===== config.mk =====
export PLATFORM = asap7
export DESIGN_NAME = xbar_demux_n
export DESIGN_NICKNAME = d
export VERILOG_FILES = /design/src/rtl/xbar_demux_n.sv
export SDC_FILE = /design/constraint.sdc
export NUM_CORES = 1
export LEC_CHECK = 0
export BUFFER_PORTS_ARGS = -buffer_cell BUFx4_ASAP7_75t_R
export CORE_AREA = 1.5 1.5 17.4 17.6
export CORNER = BC
export DETAILED_ROUTE_END_ITERATION = 10
export DIE_AREA = 0 0 18.9 19.1
export GPL_TIMING_DRIVEN = 1
export MAX_ROUTING_LAYER = M5
export SYNTH_ARGS = -nofsm -noshare
export SYNTH_HDL_FRONTEND = slang
export SYNTH_SLANG_ARGS = --single-unit

===== constraint.sdc =====
# times in ps, capacitances in fF
create_clock -name clk_i -period 240 [get_ports clk_i]
set_clock_uncertainty 5 [all_clocks]
set_input_delay 24 -clock clk_i [delete_from_list [all_inputs] [get_ports clk_i]]
set_output_delay 24 -clock clk_i [all_outputs]
set_load 2 [all_outputs]

===== src/rtl/xbar_demux_n.sv =====
// xbar_demux_n: 1-to-N TL-UL demultiplexer.
//
// One host port fans out to N device ports. Each request is routed by
// address, and the D-channel response comes back from the device that
// received the most recent accepted request. Both channels are purely
// combinational pass-throughs, so no latency is added.
//
// Several requests may be in flight, but all of them must go to the same
// device. A request to a different device waits until every earlier
// response has returned. This keeps responses in order without any
// reorder buffering.
//
// Optional feature macro: XBAR_DEMUX_ERR_RESP_EN
//   defined   : addresses that match no device go to an internal error
//               target. It answers with d_error=1 and data 0xFFFF_FFFF.
//   undefined : addresses that match no device go to device N-1.
//
// Ports:
//   clk_i   in   clock; all state updates on the rising edge
//   rst_i   in   synchronous active-high reset
//   tl_h_i  in   host request (A channel + d_ready)
//   tl_h_o  out  host response (D channel + a_ready)
//   tl_d_o  out  per-device requests; the A payload is broadcast to all
//   tl_d_i  in   per-device responses

package tlul_pkg;

  localparam logic [2:0] PutFullData    = 3'h0;
  localparam logic [2:0] PutPartialData = 3'h1;
  localparam logic [2:0] Get            = 3'h4;

  localparam logic [2:0] AccessAck      = 3'h0;
  localparam logic [2:0] AccessAckData  = 3'h1;

  typedef struct packed {
    logic        a_valid;
    logic [2:0]  a_opcode;
    logic [2:0]  a_param;
    logic [1:0]  a_size;
    logic [7:0]  a_source;
    logic [31:0] a_address;
    logic [3:0]  a_mask;
    logic [31:0] a_data;
    logic        d_ready;
  } tl_h2d_t;

  typedef struct packed {
    logic        d_valid;
    logic [2:0]  d_opcode;
    logic [2:0]  d_param;
    logic [1:0]  d_size;
    logic [7:0]  d_source;
    logic        d_sink;
    logic [31:0] d_data;
    logic        d_error;
    logic        a_ready;
  } tl_d2h_t;

endpackage

module xbar_demux_n #(
  parameter int                N              = 3,
  parameter int                MaxOutstanding = 2,
  parameter logic [N-1:0][31:0] AddrBase      = {32'h4001_0000, 32'h4000_0000, 32'h0000_0000},
  parameter logic [N-1:0][31:0] AddrMask      = {32'h0000_0FFF, 32'h0000_0FFF, 32'h0000_FFFF}
) (
  input  logic                       clk_i,
  input  logic                       rst_i,
  input  tlul_pkg::tl_h2d_t          tl_h_i,
  output tlul_pkg::tl_d2h_t          tl_h_o,
  output tlul_pkg::tl_h2d_t [N-1:0]  tl_d_o,
  input  tlul_pkg::tl_d2h_t [N-1:0]  tl_d_i
);

  // Index N is reserved for the error target, so the select is sized for N+1.
  localparam int SelW = $clog2(N + 1);
  localparam int CntW = $clog2(MaxOutstanding + 1);
  localparam logic [CntW-1:0] CntMax = CntW'(MaxOutstanding);

`ifdef XBAR_DEMUX_ERR_RESP_EN
  localparam logic [SelW-1:0] ErrIdx  = SelW'(N);
  localparam logic [SelW-1:0] DfltIdx = ErrIdx;
`else
  localparam logic [SelW-1:0] DfltIdx = SelW'(N - 1);
`endif

  logic [CntW-1:0]   r_count;
  logic [SelW-1:0]   r_pend_sel;

  logic [SelW-1:0]   w_sel;
  logic              w_busy;
  logic              w_stall;
  logic              w_tgt_a_ready;
  logic              w_a_ready;
  logic              w_a_fire;
  logic              w_d_fire;
  tlul_pkg::tl_d2h_t w_rsp;

`ifdef XBAR_DEMUX_ERR_RESP_EN
  // state    | meaning
  // ERR_IDLE | ready to accept an unmapped request
  // ERR_RESP | holding the error response until the host takes it
  typedef enum logic {ERR_IDLE, ERR_RESP} err_state_e;

  err_state_e        r_err_state;
  err_state_e        w_err_state_nxt;
  logic [2:0]        r_err_op;
  logic [7:0]        r_err_src;
  logic [1:0]        r_err_size;
  logic              w_err_a_valid;
  logic              w_err_a_ready;
  logic              w_err_d_ready;
  tlul_pkg::tl_d2h_t w_err_rsp;
`endif

  // Scan from the highest index down, so the lowest matching index is
  // the one that remains.
  always_comb begin
    w_sel = DfltIdx;
    for (int i = N - 1; i >= 0; i--) begin
      if ((tl_h_i.a_address & ~AddrMask[i]) == AddrBase[i]) begin
        w_sel = SelW'(i);
      end
    end
  end

  assign w_busy  = (r_count != '0);
  assign w_stall = (r_count == CntMax) || (w_busy && (w_sel != r_pend_sel));

  always_comb begin
    w_tgt_a_ready = 1'b0;
    for (int i = 0; i < N; i++) begin
      if (w_sel == SelW'(i)) begin
        w_tgt_a_ready = tl_d_i[i].a_ready;
      end
    end
`ifdef XBAR_DEMUX_ERR_RESP_EN
    if (w_sel == ErrIdx) begin
      w_tgt_a_ready = w_err_a_ready;
    end
`endif
  end

  assign w_a_ready = !rst_i && !w_stall && w_tgt_a_ready;
  assign w_a_fire  = tl_h_i.a_valid && w_a_ready;

  // When nothing is outstanding, a response from any device is treated as
  // spurious. It is not forwarded and not acknowledged, so the counter
  // cannot underflow.
  always_comb begin
    w_rsp = '0;
    for (int i = 0; i < N; i++) begin
      if (r_pend_sel == SelW'(i)) begin
        w_rsp = tl_d_i[i];
      end
    end
`ifdef XBAR_DEMUX_ERR_RESP_EN
    if (r_pend_sel == ErrIdx) begin
      w_rsp = w_err_rsp;
    end
`endif
    if (rst_i || !w_busy) begin
      w_rsp.d_valid = 1'b0;
    end
  end

  assign w_d_fire = w_rsp.d_valid && tl_h_i.d_ready;

  always_comb begin
    tl_h_o         = w_rsp;
    tl_h_o.a_ready = w_a_ready;
  end

  always_comb begin
    for (int i = 0; i < N; i++) begin
      tl_d_o[i]         = tl_h_i;
      tl_d_o[i].a_valid = !rst_i && !w_stall && tl_h_i.a_valid && (w_sel == SelW'(i));
      tl_d_o[i].d_ready = !rst_i && w_busy && tl_h_i.d_ready && (r_pend_sel == SelW'(i));
    end
  end

  // The count is saturated at both ends as a guard. The stall rule
  // already keeps legal traffic inside these bounds.
  always_ff @(posedge clk_i) begin
    if (rst_i) begin
      r_count    <= '0;
      r_pend_sel <= '0;
    end else begin
      if (w_a_fire) begin
        r_pend_sel <= w_sel;
      end
      if (w_a_fire && !w_d_fire && (r_count != CntMax)) begin
        r_count <= r_count + CntW'(1);
      end else if (w_d_fire && !w_a_fire && (r_count != '0)) begin
        r_count <= r_count - CntW'(1);
      end
    end
  end

`ifdef XBAR_DEMUX_ERR_RESP_EN
  assign w_err_a_valid = !rst_i && !w_stall && tl_h_i.a_valid && (w_sel == ErrIdx);
  assign w_err_d_ready = !rst_i && w_busy && tl_h_i.d_ready && (r_pend_sel == ErrIdx);

  always_ff @(posedge clk_i) begin
    if (rst_i) begin
      r_err_state <= ERR_IDLE;
      r_err_op    <= '0;
      r_err_src   <= '0;
      r_err_size  <= '0;
    end else begin
      r_err_state <= w_err_state_nxt;
      if (w_err_a_valid && w_err_a_ready) begin
        r_err_op   <= tl_h_i.a_opcode;
        r_err_src  <= tl_h_i.a_source;
        r_err_size <= tl_h_i.a_size;
      end
    end
  end

  always_comb begin
    w_err_state_nxt = r_err_state;
    case (r_err_state)
      ERR_IDLE: if (w_err_a_valid) w_err_state_nxt = ERR_RESP;
      ERR_RESP: if (w_err_d_ready) w_err_state_nxt = ERR_IDLE;
      default:  w_err_state_nxt = ERR_IDLE;
    endcase
  end

  always_comb begin
    w_err_a_ready = (r_err_state == ERR_IDLE);
    w_err_rsp     = '0;
    if (r_err_state == ERR_RESP) begin
      w_err_rsp.d_valid  = 1'b1;
      w_err_rsp.d_error  = 1'b1;
      w_err_rsp.d_source = r_err_src;
      w_err_rsp.d_size   = r_err_size;
      w_err_rsp.d_opcode = (r_err_op == tlul_pkg::Get) ? tlul_pkg::AccessAckData
                                                       : tlul_pkg::AccessAck;
      w_err_rsp.d_data   = 32'hFFFF_FFFF;
    end
  end
`endif

endmodule


==> results of run 1 <==
## power breakdown
part | internal, mW | switching (mW) | leakage, nW
clock | 0.0295 | 0.00995 | 0.228
combinational | 0.266 | 0.136 | 39.3
sequential | 0.0282 | 0.00327 | 0.742
total | 0.323 | 0.149 | 40.3
## logic make-up after synthesis
family                 after synthesis  share of synthesized area
flip-flops                           4                     0.0265
AND/OR/NAND/NOR                     83                      0.171
AO/OA/AOI/OAI                      125                      0.335
buffers and inverters              285                      0.468
## stage by stage
stage                     setup TNS (ps)  power, mW  setup WS (ps)  hold slack, ps
after floorplan                        0      0.318           29.5            14.3
after global placement                 0      0.434           1.21            33.5
after detailed placement               0      0.434           1.29            33.4
after CTS                          -6.96      0.478          -2.60            10.1
after global routing                -113      0.491          -7.69            12.5
final                              -6.15      0.472          -3.55            11.6
## per-layer routing
| layer | routed length, um | track usage | vias up | share of wire |
|---|---|---|---|---|
| M1 | - | - | 1533 | - |
| M2 | 621 | 0.111 | 1860 | 0.34 |
| M3 | 613 | 0.0854 | 410 | 0.33 |
| M4 | 367 | 0.0587 | 423 | 0.20 |
| M5 | 246 | 0.0406 | 0 | 0.13 |
| M6 | 0 | - | 0 | 0 |
| M7 | 0 | - | - | 0 |
## registers in the layout (all words and copies together), names as in the netlist
name        count
r_count         2
r_pend_sel      2
## repair_timing
item,in CTS,in global routing
pin swaps,4,1
cloned,0,0
setup endpoints to repair,29,39
hold endpoints to repair,1,0
gates resized for setup,9,2
setup buffers,4,1
hold buffers,1,0
## synthesized netlist by cell type (all sizes together)
master | number | area, um^2
NOR2 | 3 | 0.262
AOI211 | 3 | 0.525
AO22 | 53 | 6.97
OR2 | 1 | 0.0875
AO211 | 1 | 0.233
AND4 | 5 | 0.525
OAI22 | 1 | 0.146
AND3 | 4 | 0.350
OR4 | 6 | 0.627
AOI22 | 3 | 0.437
OA211 | 1 | 0.117
DFFHQN | 4 | 1.17
OR3 | 3 | 0.277
AO21 | 53 | 4.64
AND2 | 57 | 4.99
NAND2 | 2 | 0.175
AOI21 | 1 | 0.117
OAI21 | 1 | 0.117
OA31 | 2 | 0.437
OA21 | 3 | 0.306
AO31 | 3 | 0.700
INV | 8 | 0.350
OR5 | 2 | 0.233
BUF | 277 | 20.3
## worst min-delay path: cells and delay by family
family	cells	cell delay [ps]
buffers and inverters	2	28
AO/OA/AOI/OAI	1	7
## layout by cell type, fill, tap and decap left out, types with 2 or more instances in the layout
cell	count
AND2x2	57
AND3x1	4
AO21x1	53
AO22x1	52
AOI22x1	3
OA21x2	3
BUFx4f	4
BUFx3	22
AND4x1	4
AO31x2	3
INVx1	6
DFFHQNx1	2
AOI211x1	3
NAND2x1	2
BUFx6f	3
DFFHQNx2	2
OA31x2	2
NOR2x1	3
BUFx4	297
INVx2	2
OR4x1	5
OR3x1	2
## area by class of cell
cell class,count,area [um^2],area share
Tap cell,118,3.44,0.0569
Clock buffer,3,0.306,0.00506
Timing Repair Buffer,324,32.9,0.544
Multi-Input combinational cell,208,22.3,0.368
Sequential cell,4,1.20,0.0198
Inverter,8,0.379,0.00627
## final timing paths
kind,start,to,depth (start not counted),slack [ps]
min reg2reg,r_count[1],r_count[1],2,49
min,rst_i,r_pend_sel[0],3,12
max,r_pend_sel[0],tl_d_o[85],6,-4
max reg2reg,r_pend_sel[0],r_count[0],7,24
==> run_results.csv, run 1 <==
group,metric,value,unit
clocking,htree_levels,1,
timing,fin_crit,244,ps
final_layout,area_growth,37.4,%
routing,drc_errors,0,
yosys,synth_area,44.0,um^2
die,design.portCount,554,
critical_path,cp_slowest_cell,"DFFHQNx2",
critical_path,slowest_delay,49,ps
timing,slew_headroom,0.710,
timing,timing.final.max_slew_violations,0,
routing,dr.pass1.iters,3,
global_routing,grt-ovfl-total,0,
routing,routedWlPerCell,2.78,um
global_routing,grt_pass1_vias,4212,
yosys,syn_inst,497,
run_status,violations,"negative setup slack",
routing,drt-total-wl,1.85,mm
final_layout,nFillCells,1119,
placed_design,dpl.cell_count,656,
critical_path,crit_chain,"BUFx3 -> OR5x1 -> AOI211x1 -> OA31x2 -> AND3x1 -> BUFx4f",
routing,viasPerCell,6.35,
critical_path,worstSetupPathType,"reg2out",
clocking,clk_latency,34,ps
clocking,cts_sinks,4,
final_layout,insertedDiodeCount,0,
clocking,root_buffer,"BUFx4",
yosys,ys_warn_count,1,
clocking,cts_tree,"done",
placed_design,placed_area,59.5,um^2
clocking,clk_pin_slew_worst_paths,7,ps
critical_path,cp_max_fo,5,
final_layout,final_nets,793,
yosys,syn-num-nets,741,
yosys,ys_seq_area_frac,0.0265,
run_status,run_status,"finished, violations left",
die,rows,59,
placed_design,portBuffers,297,
routing,ant_nets,0,
timing,fin_crit_sh,1.01,
routing,via_count,4226,
critical_path,cp-end-kind,"output pin",
timing,setup_viol,2,
timing,rsz0062_at_grt,"true",
routing,drt-initial-drc-count,92,
final_layout,final_area,60.5,um^2
timing,fmax,4110,MHz
global_routing,grt_pass1_wl,2.59,mm
critical_path,cp-start-kind,"flop",
pwr,p_leak,40.3,nW
critical_path,worstPathRequired,211,ps
critical_path,critPathBufInv,2,
die,die_x,18.9,um
global_routing,grt_max_degree,42,
placed_design,gp_congestion,0.609,
pwr,irDropWorstVdd,2330,uV
clocking,clockBufferDepth,2,
global_routing,grt_use_total,0.0759,
run,drv_cap,0,
yosys,avgSynthCellArea,0.0886,um^2
pwr,p_per_area,7800,nW/um^2
placed_design,dp_hpwl,1.61,mm
critical_path,arrival,215,ps
critical_path,crit_family,"simple AND/OR/NAND/NOR gates",
die,die-area,361,um^2
timing,setup_ws,-3.55,ps
worst_hold_path,hold_path.class,"in2reg",
die,start_util,0.174,
yosys,ys_seq_elements,4,
yosys,ys_types,29,
clocking,cts_buffers,3,
final_layout,finish.utilization,0.239,
final_layout,drive_gt1_frac,0.739,
die,fp.coreArea,253,um^2
die,die_h,19.1,um
timing,worst_pin_slew,92.9,ps
final_layout,final_cell_count_no_fill,665,
timing,finalHoldViolations,0,
Power figures use the tool's default switching activity.
==> run 2, diff against run 1 <==
--- a/config.mk
+++ b/config.mk
@@ -5,11 +5,12 @@
 export SDC_FILE = /design/constraint.sdc
 export NUM_CORES = 1
 export LEC_CHECK = 0
+export ABC_AREA = 1
 export BUFFER_PORTS_ARGS = -buffer_cell BUFx4_ASAP7_75t_R
-export CORE_AREA = 1.5 1.5 17.4 17.6
+export CORE_AREA = 1.5 1.5 17.3 17.5
 export CORNER = BC
 export DETAILED_ROUTE_END_ITERATION = 10
-export DIE_AREA = 0 0 18.9 19.1
+export DIE_AREA = 0 0 18.8 19
 export GPL_TIMING_DRIVEN = 1
 export MAX_ROUTING_LAYER = M5
 export SYNTH_ARGS = -nofsm -noshare
==> run 2 against run 1 <==
Against the previous run:
- the flow now finishes without violations
- cell area fell by 2.3%
- largest power group unchanged
- critical endpoint unchanged
- routed wire length fell by 1.1%
- cell count decreased by 4.1%
- clock power about the same
- register-to-register slack better by 3 ps
==> run_results.csv, run 2 <==
group,metric,value,unit
yosys,synth_commonest_cells,"BUFx2, AND3x1, AO221x1",
yosys,syn_inst,466,
yosys,synth-main-ff-cell,"DFFHQNx1",
yosys,ys_seq_elements,4,
yosys,synth_top_area_frac,0.473,
final_layout,final_nets,768,
placed_design,portBuffers,297,
yosys,syn-num-nets,710,
die,die_h,19,um
final_layout,area_growth,40.1,%
critical_path,cp-start-kind,"flop",
critical_path,cp_max_fo,4,
run_status,run_status,"completed",
worst_hold_path,hold_path.class,"in2reg",
yosys,ys_warn_count,1,
final_layout,seq_area,1.20,um^2
worst_hold_path,min_path_cells,2,
clocking,clk_pin_slew_worst_paths,7,ps
yosys,yosysTopAreaCell,"BUFx2",
global_routing,grt-ovfl-total,0,
timing,slew_headroom,0.739,
timing,timing.final.max_slew_violations,0,
pwr,p_per_area,8100,nW/um^2
clocking,clk_latency,33,ps
placed_design,placed_area,58.1,um^2
yosys,synth_most_common_cell,"BUFx2",
yosys,synth_area,42.2,um^2
pwr,p_leak,39.1,nW
timing,setup_viol,0,
pwr,p_seq_frac,0.063,
die,rows,58,
global_routing,grt_pass1_vias,4006,
pwr,p_int,0.318,mW
pwr,switching_power,0.160,mW
die,start_util,0.171,
critical_path,cp-end-kind,"output pin",
routing,drt-initial-drc-count,181,
worst_hold_path,min-delay-start,"rst_i",
timing,fin_crit_sh,0.978,
pwr,clkPwrFrac,0.082,
routing,via_count,4210,
final_layout,final_cell_mix,"BUFx4, AND3x1, AO221x1, BUFx3, NOR2x1",
routing,drc_errors,0,
critical_path,ff2ff_path_depth,9,
yosys,synth_adder_area_share,0,
clocking,cts_buffers,3,
final_layout,drive_gt1_frac,0.680,
critical_path,worstSetupPathType,"reg2out",
placed_design,dpl.cell_count,631,
placed_design,gp_congestion,0.592,
critical_path,worstReg2RegEnd,"r_count[0]",
pwr,p_comb_frac,0.855,
worst_hold_path,whs_endpoint,"r_count[1]",
yosys,synthSimpleGateAreaFrac,0.248,
yosys,ys_types,23,
timing,fin_crit,235,ps
clocking,cts_tree,"done",
timing,fmax,4260,MHz
routing,viasPerCell,6.60,
run,drv_cap,0,
critical_path,arrival,206,ps
die,design.portCount,554,
yosys,synth_xor_xnor_area_share,0.0159,
die,fp.coreArea,247,um^2
final_layout,multi_input_area,20.3,um^2
final_layout,nFillCells,1069,
pwr,p_total,0.479,mW
placed_design,dp_hpwl,1.56,mm
critical_path,r2r_slack,27,ps
routing,dr.pass1.iters,5,
routing,ant_nets,0,
yosys,ys_seq_area_frac,0.0276,
final_layout,top_regs,"r_count x2, r_pend_sel x2",
timing,finalHoldViolations,0,
yosys,synth_comb_area_leader,"buffers and inverters",
final_layout,final_area,59.1,um^2
die,die-area,357,um^2
clocking,cts_sinks,4,
clocking,clockBufferDepth,2,
global_routing,grt_pass1_wl,2.45,mm
routing,drt-total-wl,1.83,mm
timing,rsz0062_at_grt,"true",
global_routing,grt_max_degree,52,
critical_path,crit-reg2reg-launch,"r_pend_sel[0]",
clocking,root_buffer,"BUFx4",
die,die_x,18.8,um
yosys,async_reset_ff_frac,0,
final_layout,final_cell_count_no_fill,638,
critical_path,worstPathRequired,211,ps
global_routing,grt_use_total,0.0713,
routing,routedWlPerCell,2.87,um
final_layout,final_common_cell,"BUFx4",
final_layout,insertedDiodeCount,0,
timing,worst_pin_slew,83.5,ps
yosys,avgSynthCellArea,0.0906,um^2
yosys,synth_compound_area_frac,0.216,
clocking,htree_levels,1,
pwr,p_sw_frac,0.335,
pwr,irDropWorstVdd,2140,uV
yosys,synthTopCellsByArea,"BUFx2, AO221x1, AND3x1",
run 2: cell count changes after synthesis, sizes merged, moves of 5 or more:
cell | previous run | this run
OR4 | 6 | 0
NAND3 | 0 | 6
NAND2 | 2 | 12
AO22 | 53 | 0
AND4 | 5 | 0
NOR2 | 3 | 21
OAI21 | 1 | 6
AND3 | 4 | 57
AND2 | 57 | 5
AO221 | 0 | 51
AO21 | 53 | 2
run 2: final cells by class:
class / count / share of cell area
Sequential cell: 4 / 0.0202
Multi-Input combinational cell: 174 / 0.342
Clock buffer: 3 / 0.00518
Timing Repair Buffer: 329 / 0.565
Inverter: 12 / 0.00986
Tap cell: 116 / 0.0572
run 2: how the worst max path moves through the flow:
stage,start,end,slack (ps),depth (start not counted)
final,r_pend_sel[0],tl_d_o[85],5,9
after global routing,r_pend_sel[0],tl_d_o[85],-1,9
after CTS,r_pend_sel[1],tl_d_o[257],-0.4,6
after detailed placement,tl_h_i[67],r_count[0],2,13
after global placement,tl_h_i[67],r_count[0],3,13
after floorplan,r_pend_sel[1],r_count[0],16,10
run 2: logic make-up (layout without fill, tap and decap cells):
family | Yosys count | in the layout
AOI/OAI and AO/OA | 66 | 66
xor gates and xnor gates | 4 | 4
buffers and inverters | 288 | 344
DFF | 4 | 4
and+or+nand+nor | 104 | 104
run 2: timing repair:
item	in CTS	in global routing
endpoints found under the setup margin	52	43
hold buffers	0	0
pin swaps	0	3
resized for setup	5	12
cloned	0	1
endpoints found under the hold margin	0	0
setup buffers	0	3
run 2: worst max-delay path: stages (launching register included):
cell and delay, ps:
DFFHQNx2 48, INVx3 8, BUFx3 15, NAND2x1 13, INVx1 9, NOR2x1 13, NAND2x1 9, AOI21x1 16
AND3x1 21, BUFx4 19
run 2: through the flow:
| step | hold WS, ps | setup slack [ps] | setup TNS, ps | util |
|---|---|---|---|---|
| final | 2.78 | 5.32 | 0 | 0.239 |
| after global routing | 3.35 | -1.19 | -3.26 | 0.239 |
| after CTS | 2.85 | -0.415 | -0.732 | 0.237 |
| after detailed placement | 37.9 | 2.39 | 0 | 0.235 |
| after global placement | 37.9 | 3.34 | 0 | 0.235 |
| after floorplan | 27.3 | 15.5 | 0 | - |
run 2: power by group through the flow:
stage | Clock (mW) | Combinational (mW) | Sequential, mW
floorplan | 0 | 0.288 | 0.0308
global placement | 0 | 0.408 | 0.0307
detailed placement | 0 | 0.408 | 0.0307
CTS | 0.0397 | 0.409 | 0.0302
global route | 0.0413 | 0.426 | 0.0304
finish | 0.0393 | 0.409 | 0.0303
run 2: per-layer routing:
| metal | routed length, um | vias up | share of wire | track usage |
|---|---|---|---|---|
| M1 | - | 1452 | - | - |
| M2 | 517 | 1851 | 0.28 | 0.0997 |
| M3 | 584 | 458 | 0.32 | 0.0774 |
| M4 | 444 | 449 | 0.24 | 0.0603 |
| M5 | 283 | 0 | 0.15 | 0.0426 |
| M6 | 0 | 0 | 0 | - |
| M7 | 0 | - | 0 | - |
